<file path="src/rtl/apb_pkg.sv">
// Shared types and constants for the APB register-slave slice.
package apb_pkg;

    localparam int unsigned APB_ADDR_W = 32;
    localparam int unsigned APB_DATA_W = 32;

    typedef enum logic {S_IDLE, S_ACCESS} apb_slv_state_t;

    function automatic logic word_aligned(input logic [APB_ADDR_W-1:0] addr);
        return addr[1:0] == 2'b00;
    endfunction

endpackage

</file>
<file path="src/rtl/apb_slave_regs_if.sv">
// APB bus bundle between a master and a completer.
interface apb_slave_regs_if;
    import apb_pkg::*;

    logic                  psel;
    logic                  penable;
    logic                  pwrite;
    logic [APB_ADDR_W-1:0] paddr;
    logic [APB_DATA_W-1:0] pwdata;
    logic [APB_DATA_W-1:0] prdata;
    logic                  pready;
    logic                  pslverr;

    modport master (
        output psel, penable, pwrite, paddr, pwdata,
        input  prdata, pready, pslverr
    );

    modport slave (
        input  psel, penable, pwrite, paddr, pwdata,
        output prdata, pready, pslverr
    );

endinterface

</file>
<file path="src/rtl/apb_slave_regfile.sv">
// Register file: NUM_REGS-1 read/write words plus a live read-only STATUS word at the top index.
module apb_slave_regfile
    import apb_pkg::*;
#(
    parameter int unsigned NUM_REGS = 8,
    parameter int unsigned IDX_W    = $clog2(NUM_REGS)
) (
    input  logic                  clk,
    input  logic                  rst,
    input  logic                  we,
    input  logic [IDX_W-1:0]      widx,
    input  logic [APB_DATA_W-1:0] wdata,
    input  logic [IDX_W-1:0]      ridx,
    output logic [APB_DATA_W-1:0] rdata,
    input  logic [APB_DATA_W-1:0] status_in,
    output logic [APB_DATA_W-1:0] ctrl_out
);

    localparam logic [IDX_W-1:0] STATUS_IDX = IDX_W'(NUM_REGS - 1);

    logic [APB_DATA_W-1:0] regs_q [NUM_REGS-1];

    always_ff @(posedge clk) begin
        if (rst) begin
            for (int unsigned i = 0; i < NUM_REGS - 1; i++) begin
                regs_q[i] <= '0;
            end
        end else if (we && (widx != STATUS_IDX)) begin
            regs_q[widx] <= wdata;
        end
    end

    always_comb begin
        rdata = '0;
        if (ridx == STATUS_IDX) begin
            rdata = status_in;
        end else begin
            rdata = regs_q[ridx];
        end
    end

    assign ctrl_out = regs_q[0];

endmodule

</file>
<file path="src/rtl/apb_slave_regs.sv">
// APB completer: SETUP/ACCESS FSM with programmable wait states, decode/error latch and register file.
module apb_slave_regs
    import apb_pkg::*;
#(
    parameter int unsigned NUM_REGS    = 8,
    parameter int unsigned WAIT_CYCLES = 1
) (
    input  logic                  pclk,
    input  logic                  preset,
    apb_slave_regs_if.slave       apb,
    input  logic [APB_DATA_W-1:0] status_in,
    output logic [APB_DATA_W-1:0] ctrl_out
);

    localparam int unsigned IDX_W = $clog2(NUM_REGS);
    localparam int unsigned CNT_W = 4;

    apb_slv_state_t   state_q, state_d;
    logic [CNT_W-1:0] cnt_q, cnt_d;
    logic [IDX_W-1:0] idx_q, idx_d;
    logic             err_q, err_d;
    logic             wr_q, wr_d;

    logic [IDX_W-1:0]      dec_idx;
    logic                  dec_err;
    logic                  done;
    logic                  we;
    logic [APB_DATA_W-1:0] rdata;

    // Decode is evaluated every cycle but only captured on the SETUP transition.
    assign dec_idx = apb.paddr[2 +: IDX_W];
    assign dec_err = !word_aligned(apb.paddr)
                   | (apb.paddr >= APB_ADDR_W'(4 * NUM_REGS))
                   | (apb.pwrite & (dec_idx == IDX_W'(NUM_REGS - 1)));

    always_ff @(posedge pclk) begin
        if (preset) begin
            state_q <= S_IDLE;
            cnt_q   <= '0;
            idx_q   <= '0;
            err_q   <= 1'b0;
            wr_q    <= 1'b0;
        end else begin
            state_q <= state_d;
            cnt_q   <= cnt_d;
            idx_q   <= idx_d;
            err_q   <= err_d;
            wr_q    <= wr_d;
        end
    end

    always_comb begin
        state_d = state_q;
        cnt_d   = cnt_q;
        idx_d   = idx_q;
        err_d   = err_q;
        wr_d    = wr_q;
        done    = 1'b0;
        unique case (state_q)
            S_IDLE: begin
                if (apb.psel && !apb.penable) begin
                    state_d = S_ACCESS;
                    idx_d   = dec_idx;
                    err_d   = dec_err;
                    wr_d    = apb.pwrite;
                    cnt_d   = CNT_W'(WAIT_CYCLES);
                end
            end
            S_ACCESS: begin
                if (!apb.psel) begin
                    state_d = S_IDLE;
                end else if (cnt_q != '0) begin
                    cnt_d = cnt_q - CNT_W'(1);
                end else if (apb.penable) begin
                    done    = 1'b1;
                    state_d = S_IDLE;
                end
            end
            default: state_d = S_IDLE;
        endcase
    end

    assign we          = done & wr_q & !err_q;
    assign apb.pready  = done;
    assign apb.pslverr = done & err_q;
    assign apb.prdata  = (done && !wr_q && !err_q) ? rdata : '0;

    apb_slave_regfile #(
        .NUM_REGS (NUM_REGS),
        .IDX_W    (IDX_W)
    ) u_regfile (
        .clk       (pclk),
        .rst       (preset),
        .we        (we),
        .widx      (idx_q),
        .wdata     (apb.pwdata),
        .ridx      (idx_q),
        .rdata     (rdata),
        .status_in (status_in),
        .ctrl_out  (ctrl_out)
    );

endmodule

</file>
<file path="src/flat_wrapper.sv">
// flat-port wrapper written by rule: the top's interface ports become plain ports
module apb_slave_regs_flat import apb_pkg::*;
#(
    parameter int unsigned NUM_REGS    = 8,
    parameter int unsigned WAIT_CYCLES = 1
)
  (pclk, preset, status_in, ctrl_out, apb_psel, apb_penable, apb_pwrite, apb_paddr, apb_pwdata, apb_prdata, apb_pready, apb_pslverr);
  apb_slave_regs_if apb_i ();
  input  logic pclk;
  input  logic preset;
  input  logic [APB_DATA_W-1:0] status_in;
  output logic [APB_DATA_W-1:0] ctrl_out;
  input wire logic [$bits(apb_i.psel)-1:0] apb_psel;
  input wire logic [$bits(apb_i.penable)-1:0] apb_penable;
  input wire logic [$bits(apb_i.pwrite)-1:0] apb_pwrite;
  input wire logic [$bits(apb_i.paddr)-1:0] apb_paddr;
  input wire logic [$bits(apb_i.pwdata)-1:0] apb_pwdata;
  output wire logic [$bits(apb_i.prdata)-1:0] apb_prdata;
  output wire logic [$bits(apb_i.pready)-1:0] apb_pready;
  output wire logic [$bits(apb_i.pslverr)-1:0] apb_pslverr;
  assign apb_i.psel = apb_psel;
  assign apb_i.penable = apb_penable;
  assign apb_i.pwrite = apb_pwrite;
  assign apb_i.paddr = apb_paddr;
  assign apb_i.pwdata = apb_pwdata;
  assign apb_prdata = apb_i.prdata;
  assign apb_pready = apb_i.pready;
  assign apb_pslverr = apb_i.pslverr;
  apb_slave_regs #(.NUM_REGS(NUM_REGS), .WAIT_CYCLES(WAIT_CYCLES)) u_core (.pclk(pclk), .preset(preset), .apb(apb_i), .status_in(status_in), .ctrl_out(ctrl_out));
endmodule
</file>
<file path="config.mk">
export PLATFORM = asap7
export DESIGN_NAME = apb_slave_regs_flat
export DESIGN_NICKNAME = d
export VERILOG_FILES = /design/src/rtl/apb_pkg.sv /design/src/rtl/apb_slave_regs_if.sv /design/src/rtl/apb_slave_regfile.sv /design/src/rtl/apb_slave_regs.sv /design/src/flat_wrapper.sv
export SDC_FILE = /design/constraint.sdc
export NUM_CORES = 1
export LEC_CHECK = 0
export BUFFER_PORTS_ARGS = -buffer_cell BUFx4_ASAP7_75t_R
export CAP_MARGIN = 20
export CORE_ASPECT_RATIO = 1.5
export CORE_MARGIN = 1
export CORE_UTILIZATION = 25
export CORNER = WC
export CTS_CLUSTER_DIAMETER = 5
export DETAILED_ROUTE_END_ITERATION = 10
export PLACE_DENSITY = 0.47
export SYNTH_ARGS = -nofsm -noshare
export SYNTH_HDL_FRONTEND = slang
export SYNTH_SLANG_ARGS = --single-unit
</file>
<file path="constraint.sdc">
# times in ps, capacitances in fF
create_clock -name pclk -period 800 [get_ports pclk]
set_clock_uncertainty 15 [all_clocks]
set_input_delay 40 -clock pclk [delete_from_list [all_inputs] [get_ports pclk]]
set_output_delay 40 -clock pclk [all_outputs]
set_load 1 [all_outputs]
</file>
==> results of run 1 <==
[logic make-up after synthesis]
logic type             after synthesis  share of synthesized area
DFF                                237                      0.367
and+or+nand+nor                    464                      0.286
AOI/OAI and AO/OA                  428                      0.239
buffers and inverters              238                      0.108
[metal layers]
metal / up-vias / part of all wire / GRT usage
M2: 7158 / 0.39 / 0.151
M6: 0 / 0 / 0
M1: 5006 / - / -
M4: 119 / 0.063 / 0.0147
M7: - / 0 / 0
M3: 547 / 0.51 / 0.150
M5: 0 / 0.028 / 0.0148
[layout by cell type, fill, tap and decap left out, types with 2 or more instances in the layout]
master and instances:
DFFHQNx1_ASAP7_75t_R 234, BUFx4_ASAP7_75t_R 165, NOR3x1_ASAP7_75t_R 160, AO21x2_ASAP7_75t_R 141
AND2x2_ASAP7_75t_R 133, AO21x1_ASAP7_75t_R 117, NAND2x1_ASAP7_75t_R 95, BUFx2_ASAP7_75t_R 95
INVx1_ASAP7_75t_R 77, OA211x2_ASAP7_75t_R 68, OA21x2_ASAP7_75t_R 36, NOR2x1_ASAP7_75t_R 35
AOI22x1_ASAP7_75t_R 32, BUFx16f_ASAP7_75t_R 32, AO32x1_ASAP7_75t_R 31, OR4x1_ASAP7_75t_R 8
BUFx3_ASAP7_75t_R 8, BUFx5_ASAP7_75t_R 7, OR3x1_ASAP7_75t_R 6, BUFx6f_ASAP7_75t_R 6
OR2x2_ASAP7_75t_R 5, AND5x2_ASAP7_75t_R 5, BUFx8_ASAP7_75t_R 5, AND3x1_ASAP7_75t_R 4
AND4x1_ASAP7_75t_R 4, BUFx24_ASAP7_75t_R 4, BUFx10_ASAP7_75t_R 3, INVx3_ASAP7_75t_R 3
CKINVDCx5p33_ASAP7_75t_R 3, AND4x2_ASAP7_75t_R 2, AND5x1_ASAP7_75t_R 2, DFFHQNx2_ASAP7_75t_R 2
CKINVDCx6p67_ASAP7_75t_R 2
[path summary, 6_finish.rpt]
kind,endpoint,depth (start not counted),slack [ps],from
min,u_core.err_q,4,6,apb_paddr[12]
max reg2reg,u_core.u_regfile.regs_q[4][23],7,176,u_core.cnt_q[0]
min reg2reg,u_core.cnt_q[3],2,78,u_core.cnt_q[3]
max,apb_prdata[26],7,53,flop
[through the flow]
| stage | cells | util |
|---|---|---|
| 2_1_floorplan | 1367 | - |
| 3_3_place_gp | 1652 | 0.266 |
| 3_5_place_dp | 1652 | 0.266 |
| 4_1_cts | 1791 | 0.295 |
| 5_1_grt | 1791 | 0.295 |
| 6_report | 1791 | 0.295 |
[final cells by class]
cell class                      count  area (sq um)
Clock buffer                       53          14.2
Sequential cell                   237          69.2
Fill cell                        3303           528
Clock inverter                      8          1.88
Inverter                           79          3.51
Timing Repair Buffer              274          25.8
Multi-Input combinational cell    892          98.7
Tap cell                          248          7.23
[critical path, stage by stage, from the launching register on]
cell,delay (ps)
DFFHQNx3_ASAP7_75t_R,152
INVx4_ASAP7_75t_R,95
BUFx5_ASAP7_75t_R,96
AO21x1_ASAP7_75t_R,47
AOI22x1_ASAP7_75t_R,20
OA211x2_ASAP7_75t_R,67
OA21x2_ASAP7_75t_R,39
BUFx4_ASAP7_75t_R,39
[repair_timing]
action,CTS,global route
setup buffers,0,0
hold buffers,78,0
hold endpoints to repair,232,0
[registers in the layout (all words and copies together), names as in the netlist, named ones only]
register and count:
u_core.idx_q 3, u_core.state_q 1, u_core.u_regfile.regs_q 224, u_core.wr_q 1, u_core.err_q 1, u_core.cnt_q 4
[where the power goes]
part	internal [mW]	switching [mW]	leakage, nW
clock network	0.295	0.138	318
registers	0.280	0.00230	597
logic	0.0367	0.0374	2310
==> impl_metrics.ini, run 1 <==
[routing]
detail_route.drc_violations = 0
m4_wirelength_um = 317
detailedRoute.firstIterationViolations = 228
m2Wirelength_mm = 1.98
postRouteAntennaNets = 0
detail_route.wirelength_mm = 5.01
drt_first_pass_iters = 4
route.vias.total = 12800
post_dr_wirelength_cell_um = 2.79
m3RoutedLength_mm = 2.57
route.detailed.vias_per_inst = 7.16

[logic_synthesis]
synth.cells.most_frequent = DFFHQNx1_ASAP7_75t_R, NOR3x1_ASAP7_75t_R, AO21x2_ASAP7_75t_R, AND2x2_ASAP7_75t_R, AO21x1_ASAP7_75t_R
synth.area.top_cells = DFFHQNx1_ASAP7_75t_R, NOR3x1_ASAP7_75t_R, AO21x2_ASAP7_75t_R
yosys_register_bits = 237
synth.distinct_cells = 33
netlist.top_cell.by_area = DFFHQNx1_ASAP7_75t_R
synth_flop_cell = DFFHQNx1_ASAP7_75t_R
synth_area_sq_um = 188
synth-warning-count = 2
share_of_synthesized_flip_flops_with_an_asynchronous_set_or_reset = 0
yosysMostFrequentCell = DFFHQNx1_ASAP7_75t_R
synth.net_count = 1468
syn_avg_cell_area_sq_um = 0.138
synth_sequential_area_ratio = 0.367
post-synth-top-area-fraction = 0.367
synth_cells = 1367

[pwr]
power-per-cell-area_nw_per_um2 = 3590
power.total_mw = 0.792
vdd.ir_drop.worst_mv = 1.30
leakage_nw = 3220

[clock_tree]
inserted_clock_buffers = 34
clock_path_buffers = 3
tritoncts = done
cts_repair_resize_count = 0
cts-root-buf = BUFx8_ASAP7_75t_R
clk_pin_slew_worst_paths_ps = 15
h_tree_depth = 2
clkLatencyLatePin_ps = 124
cts_num_sinks = 237

[placement]
numPortBuffers = 166
post_dp_cell_area_sq_um = 199
place.gp.congestion = 0.538
detailed_place_hpwl_mm = 3.27
detailedPlace.worstSlack_ps = 179

[sta]
max-slew-margin-rel = 0.208
grt_setup_unrepaired = no
final.setup.worst_slack_ps = 52.5
finalCritPeriodShare = 0.934
fmax_mhz = 1340
fin_tns_setup_ps = 0
final_report_hold_violation_count = 0
hold-worst-slack_ps = 6.25
timing_max_transition_violations_final = 0
tightest_slew_ps = 253
setup_viols_final = 0
min_period_ps = 747

[critical_path]
criticalPathCategory = flop to output port
timing.critical_path.required_ps = 745
maximum_net_fanout_on_the_critical_path = 43
cp_data_arrival_time_ps = 692
start_kind = flop
cp-end-kind = output port

[floorplan]
effective_utilization_at_floorplan = 0.251
core_region_sq_um = 748
floorplan.rows = 124
floorplan.die.height_um = 35.6
die_w_um = 24.4
floorplan.io_pins = 167
dieArea_sq_um = 868

[run_status]
status = finished, final reports clean

[min_path]
timing.hold.worst.class = input pin to flop

[flow_run]
drv_cap = 0

[finish]
finish.net_count = 1619
final_layout_size_suffix_gt1_frac = 0.475
number_of_antenna_repair_diodes = 0
final_area_sq_um = 220
area.growth.synth_to_final_pct = 17.2

[grt]
grt_max_degree = 58
global_route.overflow_total = 0
grt_util_all_layers = 0.0687
grt_first_pass_wirelength_mm = 7.34
grt_pass1_vias = 12200
(Power assumes the default switching activity.)
==> inputs of run 2 (changes only) <==
- ABC_AREA: unset -> 1
==> run 2 against run 1 <==
- core utilization fell by 0.24 points
- non-clock buffer count fell by 55
- routed wire length rose by 9.8%
- synthesized area rose by 2.3%
- sequential share of layout area fell by 0.28 points
- design area rose by 0.94%
- hold slack got worse by 0.15 ps
- synthesized cell count rose by 4.6%
- first-iteration DRC count fell by 4.4%
- global-route usage rose by 0.51 points
- largest power group unchanged
==> impl_metrics.ini, run 2 <==
[routing]
m3RoutedLength_mm = 2.80
detail_route.wirelength_mm = 5.50
m4_wirelength_um = 362
postRouteAntennaNets = 0
route.detailed.vias_per_inst = 7.58
detailedRoute.firstIterationViolations = 218
route.vias.total = 13600
m2Wirelength_mm = 2.16
detail_route.drc_violations = 0
drt_first_pass_iters = 6
post_dr_wirelength_cell_um = 3.07

[sta]
timing_max_transition_violations_final = 0
final.setup.worst_slack_ps = 45.1
fin_tns_setup_ps = 0
min_period_ps = 755
final_report_hold_violation_count = 0
tightest_slew_ps = 255
fmax_mhz = 1320
grt_setup_unrepaired = no
finalCritPeriodShare = 0.944
setup_viols_final = 0
max-slew-margin-rel = 0.202

[clock_tree]
inserted_clock_buffers = 34
cts_num_sinks = 237
post_cts_repair_timing_setup_buffer_count = 0
h_tree_depth = 2
clock_path_buffers = 3
clkLatencyLatePin_ps = 123
tritoncts = done
cts-root-buf = BUFx8_ASAP7_75t_R
clk_pin_slew_worst_paths_ps = 15

[finish]
largest-register = u_core.u_regfile.regs_q
area.growth.synth_to_final_pct = 15.7
mostFrequentLayoutCells = DFFHQNx1_ASAP7_75t_R, AO21x1_ASAP7_75t_R, OAI21x1_ASAP7_75t_R, BUFx4_ASAP7_75t_R, NAND3x1_ASAP7_75t_R
postLayoutCoreUtil = 0.292
final_cell_count_no_fill = 1791
mostFrequentLayoutCell = DFFHQNx1_ASAP7_75t_R
final_area_sq_um = 223
number_of_antenna_repair_diodes = 0
finish.net_count = 1621
largest_registers = u_core.u_regfile.regs_q: 224 flops, u_core.cnt_q: 4 flops, u_core.idx_q: 3 flops
final_layout_size_suffix_gt1_frac = 0.199
largest_reg_flops = 224

[critical_path]
start_kind = flop
slowest_delay_ps = 154
critical-path-slowest-cell = DFFHQNx3_ASAP7_75t_R
worst_path_most_repeated_cell = AOI21x1_ASAP7_75t_R
cp_data_arrival_time_ps = 700
crit_buf_inv = 3
timing.critical_path.depth = 7
regToRegStartpoint = u_core.idx_q[0]
timing.reg2reg.worst_path_depth = 8
cp-end-kind = output port
maximum_net_fanout_on_the_critical_path = 40
timing.critical_path.required_ps = 745
timing.critical_path.cells = INVx6 -> NOR2x1 -> BUFx2 -> AO32x1 -> AOI21x1 -> AOI21x1 -> BUFx4
path_delay_family = buffers and inverters
criticalPathCategory = flop to output port

[run_status]
status = finished, final reports clean

[floorplan]
floorplan.die.height_um = 36.0
effective_utilization_at_floorplan = 0.253
floorplan.io_pins = 167
floorplan.rows = 125
dieArea_sq_um = 887
die_w_um = 24.7
core_region_sq_um = 762

[grt]
grt_pass1_vias = 13100
grt_first_pass_wirelength_mm = 8.11
grt_max_degree = 82
global_route.overflow_total = 0
grt_util_all_layers = 0.0738

[logic_synthesis]
synth_sequential_area_ratio = 0.359
netlist.top_cell.by_area = DFFHQNx1_ASAP7_75t_R
synth.cells.most_frequent = DFFHQNx1_ASAP7_75t_R, AO21x1_ASAP7_75t_R, OAI21x1_ASAP7_75t_R, NAND3x1_ASAP7_75t_R, AOI21x1_ASAP7_75t_R
synth-warning-count = 2
synth_area_sq_um = 192
yosysMostFrequentCell = DFFHQNx1_ASAP7_75t_R
synth.net_count = 1531
syn_avg_cell_area_sq_um = 0.135
synth.area.top_cells = DFFHQNx1_ASAP7_75t_R, NAND3x1_ASAP7_75t_R, OAI21x1_ASAP7_75t_R
synth_cells = 1430
synth_flop_cell = DFFHQNx1_ASAP7_75t_R
yosys_register_bits = 237
post-synth-top-area-fraction = 0.359
share_of_synthesized_flip_flops_with_an_asynchronous_set_or_reset = 0
synth.distinct_cells = 26

[pwr]
vdd.ir_drop.worst_mv = 1.45
power-per-cell-area_nw_per_um2 = 3420
leakage_nw = 2850

[flow_run]
drv_cap = 0

[placement]
numPortBuffers = 166
detailed_place_hpwl_mm = 3.58
detailedPlace.worstSlack_ps = 155
post_dp_cell_area_sq_um = 207
place.gp.congestion = 0.549
dp.cells = 1718

[min_path]
hold_path.startpoint = apb_penable
timing.hold.worst.class = input pin to flop
worstHoldPathCells = 5
run 2: changes by cell type after synthesis, moves of 125 or more:
| cell | previous run | this run |
|---|---|---|
| AND2x2_ASAP7_75t_R | 133 | 8 |
| AOI21x1_ASAP7_75t_R | 1 | 161 |
| NOR3x1_ASAP7_75t_R | 160 | 2 |
| NAND3x1_ASAP7_75t_R | 1 | 164 |
| AO21x2_ASAP7_75t_R | 140 | 0 |
| OAI21x1_ASAP7_75t_R | 1 | 166 |
run 2: routing by layer:
layer	up-vias	part of all wire	global-route usage
M7	-	0	0
M6	0	0	0
M5	0	0.030	0.0169
M4	131	0.066	0.0162
M3	627	0.51	0.160
M2	7689	0.39	0.163
M1	5123	-	-
run 2: worst paths after layout:
check                                                       to  slack, ps
worst max-delay path                             apb_prdata[0]         45
worst min-delay path                            u_core.state_q          6
worst max register to register  u_core.u_regfile.regs_q[2][16]        132
worst min register to register  u_core.u_regfile.regs_q[1][15]         61
run 2: logic make-up after synthesis:
family                 share of synthesized area
AOI/OAI and AO/OA                          0.339
buffers and inverters                     0.0938
DFF                                        0.359
and+or+nand+nor                            0.208
run 2: stage by stage:
step           hold WS [ps]  power [mW]
5_1_grt                2.86       0.782
3_5_place_dp           61.2       0.367
6_report               6.10       0.762
2_1_floorplan          44.2       0.346
4_1_cts               0.237       0.768
3_3_place_gp           60.5       0.367
run 2: tightest hold or removal path, stage by stage:
cell and delay, ps:
BUFx2_ASAP7_75t_R 20, BUFx4_ASAP7_75t_R 33, INVx1_ASAP7_75t_R 12, AO21x1_ASAP7_75t_R 29
AND2x2_ASAP7_75t_R 27
run 2: timing repair:
item / in CTS / in global routing
hold endpoints to repair: 24 / 0
endpoints found under the setup margin: 0 / 2
hold buffers: 15 / 0
resized for setup: 0 / 1
run 2: final cells by class:
cell class / count / area [sq um]
fillers: 3445 / 539
multi-input cells: 913 / 105
flip-flops and latches: 237 / 69.2
repair buffers: 219 / 21.9
clock buffers: 51 / 13.1
well taps: 250 / 7.29
inverters: 115 / 5.21
clock inverters: 6 / 0.569
run 2: report_power, final:
group	internal [mW]	switching (mW)
Sequential	0.282	0.00330
Clock	0.269	0.132
Combinational	0.0294	0.0436
Total	0.581	0.178
==> inputs of run 3 (changes only) <==
- CORE_UTILIZATION: 25 -> 45
- PLACE_DENSITY: 0.47 -> 0.7
==> run 3 against run 2 <==
- total power down 13%
- worst setup slack worse by 15 ps
- critical path depth rose by 1
- die area decreased by 42%
- clock power down 24%
- largest cell class unchanged
- largest power group unchanged
==> impl_metrics.ini, run 3 (same netlist as run 2, synthesis figures left out) <==
[run_status]
status = finished, final reports clean

[sta]
finalCritPeriodShare = 0.962
fin_tns_setup_ps = 0
grt_setup_unrepaired = no
hold-worst-slack_ps = 3.16
min_period_ps = 770
final_report_hold_violation_count = 0
max-slew-margin-rel = 0.193
final.setup.worst_slack_ps = 30.4
setup_viols_final = 0
timing_max_transition_violations_final = 0
fmax_mhz = 1300
tightest_slew_ps = 258

[placement]
place.gp.congestion = 0.569
numPortBuffers = 166
dp.cells = 1655
detailed_place_hpwl_mm = 3.02
post_dp_cell_area_sq_um = 205
detailedPlace.worstSlack_ps = 150

[clock_tree]
cts_num_sinks = 237
tritoncts = done
clk_pin_slew_worst_paths_ps = 19
inserted_clock_buffers = 23
cts-root-buf = BUFx8_ASAP7_75t_R
clkLatencyLatePin_ps = 130
clock_path_buffers = 3
h_tree_depth = 1

[grt]
grt_max_degree = 97
grt_first_pass_wirelength_mm = 6.94
grt_pass1_vias = 12900
global_route.overflow_total = 0
grt_util_all_layers = 0.105

[min_path]
timing.hold.worst.class = input pin to flop
hold_path.startpoint = preset

[finish]
number_of_antenna_repair_diodes = 0
mostFrequentLayoutCells = DFFHQNx1_ASAP7_75t_R, AO21x1_ASAP7_75t_R, OAI21x1_ASAP7_75t_R, BUFx4_ASAP7_75t_R, NAND3x1_ASAP7_75t_R
largest_registers = u_core.u_regfile.regs_q: 224 flops, u_core.cnt_q: 4 flops, u_core.idx_q: 3 flops
final_area_sq_um = 218
area.growth.synth_to_final_pct = 13.5
final_layout_size_suffix_gt1_frac = 0.193
largest-register = u_core.u_regfile.regs_q
finish.net_count = 1615
largest_reg_flops = 224
final_cell_count_no_fill = 1716
mostFrequentLayoutCell = DFFHQNx1_ASAP7_75t_R
postLayoutCoreUtil = 0.516
layout.filler_cells = 2162

[pwr]
pwr-share-seq = 0.429
power-per-cell-area_nw_per_um2 = 3030
internal-power_mw = 0.479
combinational_share_of_power = 0.112
p_sw_mw = 0.180
leakage_nw = 2750
vdd.ir_drop.worst_mv = 1.50
power.total_mw = 0.661
swShare = 0.272
share_clk_of_total_power = 0.459

[routing]
m2Wirelength_mm = 1.59
m3RoutedLength_mm = 2.36
m4_wirelength_um = 421
detailedRoute.firstIterationViolations = 274
top_layer = M5
detail_route.drc_violations = 0
detail_route.wirelength_mm = 4.47
postRouteAntennaNets = 0
route.vias.total = 13500
route.detailed.vias_per_inst = 7.86
drt_first_pass_iters = 5
post_dr_wirelength_cell_um = 2.60

[critical_path]
timing.critical_path.required_ps = 745
cp-end-kind = output port
slowest_delay_ps = 119
critical-path-slowest-cell = BUFx2_ASAP7_75t_R
cp_data_arrival_time_ps = 715
start_kind = flop
criticalPathCategory = flop to output port
crit_buf_inv = 3
critPathLaunch = u_core.state_q
path_delay_family = simple AND/OR/NAND/NOR gates
timing.critical_path.cells = INVx1 -> NAND3x1 -> NOR2x1 -> AND3x1 -> BUFx2 -> OAI21x1 -> AOI21x1 -> BUFx4
regToRegStartpoint = u_core.idx_q[2]
maximum_net_fanout_on_the_critical_path = 19

[flow_run]
drv_cap = 0

[floorplan]
core_region_sq_um = 423
dieArea_sq_um = 516
floorplan.rows = 93
die_w_um = 18.9
floorplan.die.height_um = 27.3
effective_utilization_at_floorplan = 0.455
floorplan.io_pins = 167
==> run 3: cell count changes in the layout (fill, tap and decap cells not counted), sizes merged <==
| cell | delta |
|---|---|
| CKINVDC | +10 |
| BUF | -22 |
| INV | +1 |
==> run 3: path summary, 6_finish.rpt <==
kind,endpoint,slack (ps),cells after the start
setup reg to reg,u_core.u_regfile.regs_q[6][12],132,7
hold reg to reg,u_core.u_regfile.regs_q[3][25],61,1
setup / recovery,apb_prdata[16],30,8
hold / removal,u_core.cnt_q[2],3,4
==> run 3: area by class of cell <==
cell class / count / area [sq um] / share of cell area
Tap cell: 186 / 5.42 / 0.0248
Inverter: 115 / 5.21 / 0.0238
Multi-Input combinational cell: 913 / 105 / 0.482
Sequential cell: 237 / 69.2 / 0.317
Clock inverter: 17 / 4.11 / 0.0188
Clock buffer: 24 / 7.38 / 0.0338
Timing Repair Buffer: 224 / 21.8 / 0.100
==> run 3: power groups by stage <==
stage	Clock [mW]	Sequential (mW)	Combinational (mW)
after global routing	0.315	0.284	0.0770
after floorplan	0	0.291	0.0558
final	0.304	0.284	0.0738
after global placement	0	0.292	0.0719
after CTS	0.305	0.284	0.0738
after detailed placement	0	0.292	0.0724
==> run 3: repair_timing <==
| item | CTS | global route |
|---|---|---|
| hold endpoints to repair | 21 | 0 |
| setup endpoints to repair | 0 | 1 |
| setup buffers | 0 | 0 |
| hold buffers | 20 | 0 |
| gates resized for setup | 0 | 1 |
==> run 3: metal layers <==
| layer | up-vias | track usage |
|---|---|---|
| M7 | - | 0 |
| M6 | 0 | 0 |
| M5 | 0 | 0.0187 |
| M4 | 103 | 0.0227 |
| M3 | 816 | 0.235 |
| M2 | 7470 | 0.226 |
| M1 | 5106 | - |
==> run 3: tightest hold or removal path, delay by kind of cell <==
family	cells	cell delay, ps
buffers and inverters	3	91
and+or+nand+nor	1	35
